===== src/rtl/apb_slave_regbank_pkg.sv =====
// Shared types and bus widths for the APB register bank.
package apb_slave_regbank_pkg;

  localparam int unsigned APB_AW = 32;
  localparam int unsigned APB_DW = 32;

  typedef enum logic {
    ST_IDLE   = 1'b0,
    ST_ACCESS = 1'b1
  } apb_slv_state_t;

endpackage


===== src/rtl/apb_slave_regbank_if.sv =====
// APB3 bus bundle between one master and the register-bank completer.
interface apb_slave_regbank_if;
  import apb_slave_regbank_pkg::*;

  logic              psel_i;
  logic              penable_i;
  logic [APB_AW-1:0] paddr_i;
  logic              pwrite_i;
  logic [APB_DW-1:0] pwdata_i;
  logic              pready_o;
  logic [APB_DW-1:0] prdata_o;
  logic              pslverr_o;

  modport master (
    output psel_i, penable_i, paddr_i, pwrite_i, pwdata_i,
    input  pready_o, prdata_o, pslverr_o
  );

  modport slave (
    input  psel_i, penable_i, paddr_i, pwrite_i, pwdata_i,
    output pready_o, prdata_o, pslverr_o
  );

endinterface


===== src/rtl/apb_slave_regbank_regs.sv =====
// Register storage with indexed write enable and a one-cycle write pulse per register.
module apb_slave_regbank_regs
  import apb_slave_regbank_pkg::*;
#(
  parameter int unsigned NUM_REGS    = 4,
  parameter logic [31:0] RESET_VALUE = 32'h0
) (
  input  logic                          clk,
  input  logic                          reset,
  input  logic                          wr_en_i,
  input  logic [$clog2(NUM_REGS)-1:0]   wr_idx_i,
  input  logic [APB_DW-1:0]             wr_data_i,
  output logic [NUM_REGS*APB_DW-1:0]    regs_o,
  output logic [NUM_REGS-1:0]           wr_pulse_o
);

  logic [APB_DW-1:0]   regs_q [NUM_REGS];
  logic [APB_DW-1:0]   regs_d [NUM_REGS];
  logic [NUM_REGS-1:0] wr_pulse_q;
  logic [NUM_REGS-1:0] wr_pulse_d;

  always_comb begin
    for (int unsigned k = 0; k < NUM_REGS; k++) begin
      regs_d[k] = regs_q[k];
    end
    wr_pulse_d = '0;
    if (wr_en_i) begin
      regs_d[wr_idx_i]     = wr_data_i;
      wr_pulse_d[wr_idx_i] = 1'b1;
    end
  end

  always_ff @(posedge clk or posedge reset) begin
    if (reset) begin
      for (int unsigned k = 0; k < NUM_REGS; k++) begin
        regs_q[k] <= RESET_VALUE;
      end
      wr_pulse_q <= '0;
    end else begin
      regs_q     <= regs_d;
      wr_pulse_q <= wr_pulse_d;
    end
  end

  for (genvar k = 0; k < NUM_REGS; k++) begin : g_flat
    assign regs_o[k*APB_DW +: APB_DW] = regs_q[k];
  end

  assign wr_pulse_o = wr_pulse_q;

endmodule


===== src/rtl/apb_slave_regbank.sv =====
// APB3 completer exposing NUM_REGS read/write registers at BASE_ADDR with programmable wait states.
module apb_slave_regbank
  import apb_slave_regbank_pkg::*;
#(
  parameter logic [31:0] BASE_ADDR   = 32'hDEAD_CAF0,
  parameter int unsigned NUM_REGS    = 4,
  parameter int unsigned WAIT_CYCLES = 1,
  parameter logic [31:0] RESET_VALUE = 32'h0
) (
  input  logic                       clk,
  input  logic                       reset,
  apb_slave_regbank_if.slave         apb,
  output logic [NUM_REGS*APB_DW-1:0] regs_o,
  output logic [NUM_REGS-1:0]        wr_pulse_o
);

  localparam int unsigned IDX_W     = $clog2(NUM_REGS);
  localparam int unsigned CNT_W     = 4;
  localparam logic [APB_AW-1:0] WIN_BYTES = APB_AW'(NUM_REGS * 4);

  apb_slv_state_t    state_q, state_d;
  logic [CNT_W-1:0]  cnt_q, cnt_d;
  logic [IDX_W-1:0]  idx_q, idx_d;
  logic              hit_q, hit_d;
  logic              write_q, write_d;

  logic [APB_AW-1:0] off;
  logic              done;
  logic [APB_DW-1:0] rd_data;

  // Offset wraps, so addresses below BASE_ADDR land far outside the window.
  assign off = apb.paddr_i - BASE_ADDR;

  always_comb begin
    state_d = state_q;
    cnt_d   = cnt_q;
    idx_d   = idx_q;
    hit_d   = hit_q;
    write_d = write_q;
    done    = 1'b0;
    case (state_q)
      ST_IDLE: begin
        if (apb.psel_i && !apb.penable_i) begin
          state_d = ST_ACCESS;
          cnt_d   = CNT_W'(WAIT_CYCLES);
          idx_d   = off[2 +: IDX_W];
          hit_d   = (off < WIN_BYTES);
          write_d = apb.pwrite_i;
        end
      end
      ST_ACCESS: begin
        if (!apb.psel_i) begin
          state_d = ST_IDLE;
        end else if (apb.penable_i) begin
          if (cnt_q == '0) begin
            done    = 1'b1;
            state_d = ST_IDLE;
          end else begin
            cnt_d = cnt_q - CNT_W'(1);
          end
        end
      end
      default: state_d = ST_IDLE;
    endcase
  end

  always_ff @(posedge clk or posedge reset) begin
    if (reset) begin
      state_q <= ST_IDLE;
      cnt_q   <= '0;
      idx_q   <= '0;
      hit_q   <= 1'b0;
      write_q <= 1'b0;
    end else begin
      state_q <= state_d;
      cnt_q   <= cnt_d;
      idx_q   <= idx_d;
      hit_q   <= hit_d;
      write_q <= write_d;
    end
  end

  // Read mux sees pre-write contents, so a same-edge write never leaks into PRDATA.
  assign rd_data       = regs_o[idx_q*APB_DW +: APB_DW];
  assign apb.pready_o  = done;
  assign apb.pslverr_o = done && !hit_q;
  assign apb.prdata_o  = (done && hit_q && !write_q) ? rd_data : '0;

  apb_slave_regbank_regs #(
    .NUM_REGS    (NUM_REGS),
    .RESET_VALUE (RESET_VALUE)
  ) u_regs (
    .clk        (clk),
    .reset      (reset),
    .wr_en_i    (done && hit_q && write_q),
    .wr_idx_i   (idx_q),
    .wr_data_i  (apb.pwdata_i),
    .regs_o     (regs_o),
    .wr_pulse_o (wr_pulse_o)
  );

endmodule


===== src/flat_wrapper.sv =====
// flat-port wrapper written by rule: the top's interface ports become plain ports
module apb_slave_regbank_flat import apb_slave_regbank_pkg::*;
#(
  parameter logic [31:0] BASE_ADDR   = 32'hDEAD_CAF0,
  parameter int unsigned NUM_REGS    = 4,
  parameter int unsigned WAIT_CYCLES = 1,
  parameter logic [31:0] RESET_VALUE = 32'h0
)
  (clk, reset, regs_o, wr_pulse_o, apb_psel_i, apb_penable_i, apb_paddr_i, apb_pwrite_i, apb_pwdata_i, apb_pready_o, apb_prdata_o, apb_pslverr_o);
  apb_slave_regbank_if apb_i ();
  input  logic clk;
  input  logic reset;
  output logic [NUM_REGS*APB_DW-1:0] regs_o;
  output logic [NUM_REGS-1:0] wr_pulse_o;
  input wire logic [$bits(apb_i.psel_i)-1:0] apb_psel_i;
  input wire logic [$bits(apb_i.penable_i)-1:0] apb_penable_i;
  input wire logic [$bits(apb_i.paddr_i)-1:0] apb_paddr_i;
  input wire logic [$bits(apb_i.pwrite_i)-1:0] apb_pwrite_i;
  input wire logic [$bits(apb_i.pwdata_i)-1:0] apb_pwdata_i;
  output wire logic [$bits(apb_i.pready_o)-1:0] apb_pready_o;
  output wire logic [$bits(apb_i.prdata_o)-1:0] apb_prdata_o;
  output wire logic [$bits(apb_i.pslverr_o)-1:0] apb_pslverr_o;
  assign apb_i.psel_i = apb_psel_i;
  assign apb_i.penable_i = apb_penable_i;
  assign apb_i.paddr_i = apb_paddr_i;
  assign apb_i.pwrite_i = apb_pwrite_i;
  assign apb_i.pwdata_i = apb_pwdata_i;
  assign apb_pready_o = apb_i.pready_o;
  assign apb_prdata_o = apb_i.prdata_o;
  assign apb_pslverr_o = apb_i.pslverr_o;
  apb_slave_regbank #(.BASE_ADDR(BASE_ADDR), .NUM_REGS(NUM_REGS), .WAIT_CYCLES(WAIT_CYCLES), .RESET_VALUE(RESET_VALUE)) u_core (.clk(clk), .reset(reset), .apb(apb_i), .regs_o(regs_o), .wr_pulse_o(wr_pulse_o));
endmodule

===== config.mk =====
export PLATFORM = asap7
export DESIGN_NAME = apb_slave_regbank_flat
export DESIGN_NICKNAME = d
export VERILOG_FILES = /design/src/rtl/apb_slave_regbank_pkg.sv /design/src/rtl/apb_slave_regbank_if.sv /design/src/rtl/apb_slave_regbank_regs.sv /design/src/rtl/apb_slave_regbank.sv /design/src/flat_wrapper.sv
export SDC_FILE = /design/constraint.sdc
export NUM_CORES = 1
export LEC_CHECK = 0
export BUFFER_PORTS_ARGS = -buffer_cell BUFx2_ASAP7_75t_R
export CORE_AREA = 3 3 20.1 20.3
export CORNER = WC
export CTS_BUF_LIST = BUFx4_ASAP7_75t_R
export CTS_CLUSTER_SIZE = 16
export DETAILED_ROUTE_END_ITERATION = 16
export DIE_AREA = 0 0 23.1 23.3
export PLACE_DENSITY = 0.6
export SLEW_MARGIN = 20
export SYNTH_ARGS = -nofsm -noshare
export SYNTH_HDL_FRONTEND = slang
export SYNTH_SLANG_ARGS = --single-unit

===== constraint.sdc =====
# times in ps, capacitances in fF
create_clock -name clk -period 1157 [get_ports clk]
set_input_delay 231.4 -clock clk [delete_from_list [all_inputs] [get_ports clk]]
set_output_delay 231.4 -clock clk [all_outputs]
set_load 1 [all_outputs]

==> flow_summary.toml, run 1 <==
[global_routing]
grt_pass1_vias = 8034
grt_usage_pct = 7.66
grt_max_degree = 67
grt_pass1_wl_mm = 5.04
overflow = 0

[cts]
cts_setup_buffers = 0
cts-resized-gates = 0
cts_buffer_depth = 2
htree_levels = 4
clk_latency_ps = 113
cts_sinks = 141
clockRootBuffer = "BUFx4"
cts_buffers = 17
clk_pin_slew_ps = 39
postCtsHoldBufs = 0
cts_tree = "done"

[setup_path]
cp_max_fo = 8
crit_start = "u_core.state_q$_DFF_PP0_"
r2r-start = "u_core.cnt_q[0]$_DFFE_PP0P_"
crit_path_end = "apb_prdata_o[16]"
rrSetupSlack_ps = 511
cp.arrival_ps = 589
start_kind = "register"
end_kind = "output pin"
critical_path_class = "register to output pin"
reg2regPathDepth = 6
required_ps = 926
worstReg2RegEnd = "u_core.u_regs.regs_o[53]$_DFFE_PP0P_"

[yosys]
synth_warnings = 1
yosys.area.top_type = "DFFASRHQNx1"
avgSynthCellArea_sq_um = 0.135
ys_types = 34
ys_seq_elements = 141
synth_top_area_share_pct = 46.5
synth_area_leaders = "DFFASRHQNx1, OA21x2, OR2x2, OA211x2, INVx1"
synthFlopType = "DFFASRHQNx1"
synthTopCellsByCount = "OA21x2, INVx1, DFFASRHQNx1"
ys_seq_area_share_pct = 46.5
syn_inst = 852
synth_area_sq_um = 115
ys_async_sr_fraction_pct = 100
yosysMostFrequentCell = "OA21x2"

[pwr]
power_leakage_uw = 1.56
p_per_area_nw_per_um2 = 1550
peakVddDrop_v = 0.000640

[run]
max_cap_viol_count = 0

[routing]
via_per_inst = 6.65
drc = 0
wl_per_cell_um = 2.59
drt_iter0_drc = 153
firstDrtPassIters = 4
ant_nets = 0
vias = 8931
routed_wl_mm = 3.47

[finish]
diodes = 0
layout-drive-gt1-share_pct = 54.2
syn2layout_area_growth_pct = 22.3
finalNetCount = 1273
fin_cells = 1342

[placement]
place_congestion = 0.519
portBuffers = 232
place_inst = 1309
place_ws_ps = 260
dpl.hpwl_mm = 2.47

[die]
core_area_sq_um = 290
num_rows = 63
start_util_pct = 39.6
die_h_um = 23.3
io_pins = 235
dieArea_sq_um = 538
chipWidth_um = 23.1

[timing]
fin_ws_ps = 337
slew_headroom_pct = 25.0
tns_ps = 0
rsz0062_at_grt = "no"
holdWs_ps = 94.0
hold_violations = 0
finalCritPeriodShare_pct = 70.9
skew_ps = 8.92
fmax_ghz = 1.22
slew_viol_final = 0
worst_pin_slew_ps = 240
setup_viol = 0
period_needed_ps = 820

[run_status]
status = "finished clean"

[min_path]
hold_path_class = "register to register"
worst max-delay path: stages, from the launching register on:
cell	delay, ps
DFFASRHQNx1	126
INVx1	32
AND3x1	55
AND2x2	39
AND3x1	69
BUFx4f	54
BUFx6f	35
OA21x2	33
BUFx2	28
layout make-up:
cell class	count	area, sq um
Tap cell	126	3.67
Inverter	161	7.26
Tie cell	141	6.17
Multi-Input combinational cell	502	49.5
Clock buffer	18	1.84
Timing Repair Buffer	240	17.8
Clock inverter	13	0.962
Sequential cell	141	53.5
Fill cell	1650	150
state kept, by name (all words and copies together) (netlist names):
register                  flops
u_core.u_regs.regs_o        128
u_core.cnt_q                  4
u_core.u_regs.wr_pulse_o      4
u_core.idx_q                  2
u_core.hit_q                  1
u_core.state_q                1
u_core.write_q                1
logic make-up after synthesis:
group | after synthesis | synth area share (%)
flops | 141 | 46.5
fa+ha+maj | 1 | 0.114
simple gates | 242 | 18.7
xor+xnor | 2 | 0.279
other cells | 1 | 0.0380
buf+inv | 208 | 10.5
compound gates | 257 | 23.9
layout by cell type, fill, tap and decap left out, drive strengths merged:
cell       synthesis  final
MAJ                1      1
OA21             169    169
OR4                7      7
AND4               8      8
AO31               1      1
OA211             67     67
AO221              1      1
AO21              10     10
NOR2               4      4
OR3                6      6
OR5                1      1
AND5               2      2
DFFASRHQN        141    141
BUF               47    258
TIEHI              1    141
NAND2             69     69
OAI22              1      1
INV              161    174
OR2              131    131
OAI21              2      2
AO32               1      1
AOI211             1      1
XNOR2              2      2
AOI21              4      4
AND2               5      5
AND3               9      9
how the worst min path moves through the flow:
stage | start | to | slack (ps) | cells past startpoint
2_1_floorplan | u_core.cnt_q[3]$_DFFE_PP0P_ | u_core.cnt_q[3]$_DFFE_PP0P_ | 90 | 1
3_5_place_dp | u_core.cnt_q[3]$_DFFE_PP0P_ | u_core.cnt_q[3]$_DFFE_PP0P_ | 95 | 1
4_1_cts | u_core.cnt_q[3]$_DFFE_PP0P_ | u_core.cnt_q[3]$_DFFE_PP0P_ | 95 | 1
5_1_grt | u_core.cnt_q[3]$_DFFE_PP0P_ | u_core.cnt_q[3]$_DFFE_PP0P_ | 101 | 1
6_report | u_core.cnt_q[3]$_DFFE_PP0P_ | u_core.cnt_q[3]$_DFFE_PP0P_ | 94 | 1
3_3_place_gp | u_core.cnt_q[3]$_DFFE_PP0P_ | u_core.cnt_q[3]$_DFFE_PP0P_ | 95 | 1
metal layers:
layer | global-route usage [%] | up-vias | wire [um]
M1 | - | 3306 | -
M2 | 16.0 | 4939 | 1270
M3 | 14.6 | 547 | 1590
M4 | 4.45 | 139 | 443
M5 | 2.40 | 0 | 166
M6 | 0 | 0 | 0
M7 | 0 | - | 0
power by group:
group	internal (uW)	switching, uW	total (uW)
combinational	28.6	32.2	62.1
sequential	84.1	3.49	87.9
clock	25.3	42.2	67.5
total	138	77.9	217
stage by stage:
stage / instance area [sq um] / total power, uW / util [%]
final: 141 / 217 / 48.4
after global routing: 141 / 226 / 48.4
after floorplan: 121 / 135 / -
after CTS: 140 / 219 / 48.3
after global placement: 138 / 152 / 47.4
after detailed placement: 138 / 152 / 47.4
No activity file was read; power rests on OpenSTA's default activity.
==> inputs of run 2 (changes only) <==
==> constraint.sdc (replaced) <==
# times in ps, capacitances in fF
create_clock -name clk -period 835 [get_ports clk]
set_input_delay 167 -clock clk [delete_from_list [all_inputs] [get_ports clk]]
set_output_delay 167 -clock clk [all_outputs]
set_load 1 [all_outputs]
==> run 2 against run 1 <==
Net effect:
- cell area increased by 0.67%
- register-to-register slack worse by 280 ps
- setup slack got worse by 240 ps
- via count up 0.20%
- non-clock buffer count rose by 4
- first-iteration DRC count is 3.3% higher
- die area unchanged
- clock skew fell by 0.18 ps
- total power increased by 38%
- cell count increased by 0.30%
- count of clock-buffer cells in the layout did not move
==> flow_summary.toml, run 2 (synthesized netlist as in run 1, its figures left out) <==
[cts]
cts_setup_buffers = 0
cts-resized-gates = 0
cts_buffers = 17
htree_levels = 4
clockRootBuffer = "BUFx4"
postCtsHoldBufs = 0
clk_pin_slew_ps = 38
cts_tree = "done"
clk_latency_ps = 112
cts_buffer_depth = 2
cts_sinks = 141

[global_routing]
grt_pass1_vias = 8106
grt_max_degree = 87
grt_usage_pct = 7.72
grt_pass1_wl_mm = 5.05
overflow = 0

[timing]
worst_pin_slew_ps = 252
finalCritPeriodShare_pct = 89.0
rsz0062_at_grt = "no"
slew_headroom_pct = 21.4
fmax_ghz = 1.35
setup_viol = 0
period_needed_ps = 743
skew_ps = 8.73
slew_viol_final = 0
hold_violations = 0
tns_ps = 0

[pwr]
p_per_area_nw_per_um2 = 2130
p_total_uw = 301
peakVddDrop_v = 0.000811
power_leakage_uw = 1.58

[finish]
layout_common_cells = "BUFx2, OA21x2, INVx1"
layout-drive-gt1-share_pct = 54.3
diodes = 0
nFillCells = 1665
finalNetCount = 1277
syn2layout_area_growth_pct = 23.1
final_common_cell = "BUFx2"
fin_cells = 1346
largest_reg_flops = 128

[placement]
place_inst = 1313
place_congestion = 0.531
portBuffers = 232
dpl.hpwl_mm = 2.50

[setup_path]
worstReg2RegEnd = "u_core.u_regs.regs_o[78]$_DFFE_PP0P_"
cp.arrival_ps = 576
cp_max_fo = 17
rrSetupSlack_ps = 233
r2r-start = "u_core.cnt_q[0]$_DFFE_PP0P_"
required_ps = 668
reg2regPathDepth = 6
crit_start = "u_core.state_q$_DFF_PP0_"
start_kind = "register"
end_kind = "output pin"
critical_path_class = "register to output pin"

[routing]
drc = 0
routed_wl_mm = 3.49
via_per_inst = 6.65
wl_per_cell_um = 2.60
firstDrtPassIters = 4
ant_nets = 0
drt_iter0_drc = 158
vias = 8949

[run]
max_cap_viol_count = 0

[die]
core_area_sq_um = 290
chipWidth_um = 23.1
die_h_um = 23.3
start_util_pct = 39.6
io_pins = 235
num_rows = 63
dieArea_sq_um = 538

[min_path]
hold_path_class = "primary input to async pin"

[run_status]
status = "finished clean"
run 2: changes by cell type in the layout (fill, tap and decap cells not counted):
| cell | before | now |
|---|---|---|
| INVx5 | 1 | 0 |
| BUFx2 | 234 | 239 |
| BUFx24 | 0 | 2 |
| INVx3 | 5 | 4 |
| BUFx5 | 3 | 2 |
| INVx4 | 5 | 6 |
| BUFx4f | 1 | 0 |
| INVx6 | 1 | 2 |
| BUFx3 | 1 | 0 |
run 2: metrics by stage:
stage                     worst slack (ps)  util (%)  cell area, sq um  hold slack, ps
final                                 91.9      48.8               142            57.2
after global routing                  55.8      48.8               142            45.3
after CTS                             81.5      48.5               141            81.4
after detailed placement               155      47.5               138            96.2
after global placement                 161      47.5               138            95.5
after floorplan                        276         -               121            90.4
run 2: worst max-delay path, stage by stage, from the launching register on:
cell and delay [ps]:
DFFASRHQNx1 125, INVx1 32, AND3x1 56, AND2x2 40
AND3x1 45, BUFx2 78, OA21x2 53, BUFx2 29
run 2: how the worst max path moves through the flow:
stage | endpoint | slack (ps) | cells past startpoint
final | apb_prdata_o[7] | 92 | 7
after global routing | apb_prdata_o[7] | 56 | 7
after CTS | apb_prdata_o[7] | 82 | 7
after detailed placement | u_core.u_regs.regs_o[80]$_DFFE_PP0P_ | 155 | 7
after global placement | u_core.u_regs.regs_o[86]$_DFFE_PP0P_ | 161 | 7
after floorplan | apb_prdata_o[10] | 276 | 5
run 2: final cells by class:
type / count / area, sq um / share of cell area [%]
inverter: 161 / 7.29 / 5.15
tap: 126 / 3.67 / 2.60
timing repair buffer: 244 / 18.7 / 13.2
tie: 141 / 6.17 / 4.36
multi-input combinational: 502 / 49.5 / 34.9
clock inverter: 13 / 0.962 / 0.680
sequential: 141 / 53.5 / 37.8
clock buffer: 18 / 1.84 / 1.30
run 2: per-layer routing:
| metal | up-vias | wire length, um | global-route usage [%] |
|---|---|---|---|
| M2 | 4952 | 1210 | 15.3 |
| M6 | 0 | 0 | 0 |
| M1 | 3314 | - | - |
| M7 | - | 0 | 0 |
| M4 | 145 | 457 | 4.49 |
| M5 | 0 | 181 | 2.61 |
| M3 | 538 | 1650 | 15.4 |
run 2: power breakdown:
group | total (uW) | internal (uW) | leakage [uW] | switching (uW)
registers | 122 | 117 | 0.298 | 5.01
clock network | 93.1 | 35.0 | 0.0438 | 58.1
logic | 86.2 | 40.6 | 1.24 | 44.4
==> inputs of run 3 (changes only) <==
--- a/config.mk
+++ b/config.mk
@@ -12,8 +12,8 @@
 export CTS_CLUSTER_SIZE = 16
 export DETAILED_ROUTE_END_ITERATION = 16
 export DIE_AREA = 0 0 23.1 23.3
-export PLACE_DENSITY = 0.6
-export SLEW_MARGIN = 20
+export GPL_TIMING_DRIVEN = 0
+export PLACE_DENSITY_LB_ADDON = 0.12
 export SYNTH_ARGS = -nofsm -noshare
 export SYNTH_HDL_FRONTEND = slang
 export SYNTH_SLANG_ARGS = --single-unit
==> run 3 against run 2 <==
Net effect:
- combinational power is 5.0% higher
- core utilization up 1.4 points
- cell count increased by 2.8%
- hold slack better by 11 ps
- count of clock-buffer cells in the layout stayed put
- sequential cell count is the same
- largest cell class unchanged
==> flow_summary.toml, run 3 (synthesized netlist as in run 1, its figures left out) <==
[run_status]
status = "finished clean"

[timing]
tns_ps = 0
worst_pin_slew_ps = 129
slew_headroom_pct = 59.6
holdWs_ps = 68.0
fmax_ghz = 1.32
setup_viol = 0
rsz0062_at_grt = "no"
skew_ps = 8.61
hold_violations = 0
slew_viol_final = 0
finalCritPeriodShare_pct = 90.6
period_needed_ps = 756

[setup_path]
cp.arrival_ps = 589
cpPeakStageDelay_ps = 124
rrSetupSlack_ps = 310
crit_chain = "INVx1 -> AND3x1 -> AND2x2 -> AND3x1 -> BUFx2 -> OA21x2 -> BUFx2"
critPathSlowestCell = "DFFASRHQNx1"
cpLargestDelayFamily = "simple AND/OR/NAND/NOR gates"
cp_max_fo = 10
end_kind = "output pin"
start_kind = "register"
reg2regPathDepth = 7
required_ps = 668
critical_path_class = "register to output pin"
critPathBufInv = 3
worstReg2RegEnd = "u_core.u_regs.regs_o[38]$_DFFE_PP0P_"
r2r-start = "u_core.cnt_q[0]$_DFFE_PP0P_"
crit_start = "u_core.state_q$_DFF_PP0_"

[global_routing]
grt_max_degree = 43
grt_usage_pct = 8.25
grt_pass1_vias = 8304
overflow = 0
grt_pass1_wl_mm = 5.33

[cts]
cts_tree = "done"
cts-resized-gates = 0
clk_latency_ps = 112
cts_sinks = 141
htree_levels = 4
cts_setup_buffers = 0
postCtsHoldBufs = 0
cts_buffer_depth = 2
cts_buffers = 17
clk_pin_slew_ps = 40
clockRootBuffer = "BUFx4"

[finish]
layout_common_cells = "BUFx2, OA21x2, INVx1"
seqCellArea_sq_um = 53.5
nFillCells = 1737
diodes = 0
multi_input_area_sq_um = 49.5
layout-drive-gt1-share_pct = 55.6
largest_reg_flops = 128
syn2layout_area_growth_pct = 26.7
finalNetCount = 1315
fin_cells = 1384
final_common_cell = "BUFx2"

[die]
core_area_sq_um = 290
die_h_um = 23.3
start_util_pct = 39.6
chipWidth_um = 23.1
io_pins = 235
dieArea_sq_um = 538
num_rows = 63

[placement]
place_inst = 1353
place_congestion = 0.539
dpl.hpwl_mm = 2.88
portBuffers = 232

[routing]
firstDrtPassIters = 4
routed_wl_mm = 3.73
vias = 9111
ant_nets = 0
drc = 0
drt_iter0_drc = 156
via_per_inst = 6.58
wl_per_cell_um = 2.70

[pwr]
peakVddDrop_v = 0.000806
power_leakage_uw = 1.71
p_per_area_nw_per_um2 = 2110

[run]
max_cap_viol_count = 0

[min_path]
hold_path_class = "primary input to async pin"
-- run 3: cell count changes in the layout (fill, tap and decap cells not counted), sizes merged --
cell  previous run  this run
BUF            262       300
-- run 3: metal layers --
| metal | vias up | GRT usage [%] | routed length, um |
|---|---|---|---|
| M5 | 0 | 2.13 | 156 |
| M3 | 564 | 16.2 | 1710 |
| M7 | - | 0 | 0 |
| M2 | 5028 | 16.6 | 1350 |
| M6 | 0 | 0 | 0 |
| M1 | 3390 | - | - |
| M4 | 129 | 5.34 | 514 |
-- run 3: area by class of cell --
cell class	count	area share, %
Buffer	47	3.31
Clock buffer	18	1.26
Clock inverter	13	0.671
Inverter	161	5.00
Multi-Input combinational cell	502	34.0
Sequential cell	141	36.7
Tap cell	126	2.52
Tie cell	141	4.23
Timing Repair Buffer	235	12.4
-- run 3: report_power, final --
part           total (uW)  leakage, uW  switching [uW]  internal [uW]
sequential            122        0.298            5.50            116
clock                94.5       0.0442            59.3           35.2
combinational        90.5         1.36            47.6           41.6
total                 307         1.71             112            193
-- run 3: worst max path at each step --
stage | endpoint | cells after the start
after floorplan | apb_prdata_o[10] | 5
after global placement | apb_prdata_o[15] | 7
after detailed placement | apb_prdata_o[15] | 7
after CTS | apb_prdata_o[15] | 7
after global routing | apb_prdata_o[15] | 7
final | apb_prdata_o[30] | 7
-- run 3: metrics by stage --
step                setup WS, ps  power (uW)  utilization, %  instance area [sq um]
global placement             156         216            48.8                    142
CTS                         72.6         310            50.2                    146
detailed placement           156         217            49.2                    143
floorplan                    276         187               -                    121
finish                      78.8         307            50.2                    146
global route                49.1         320            50.2                    146
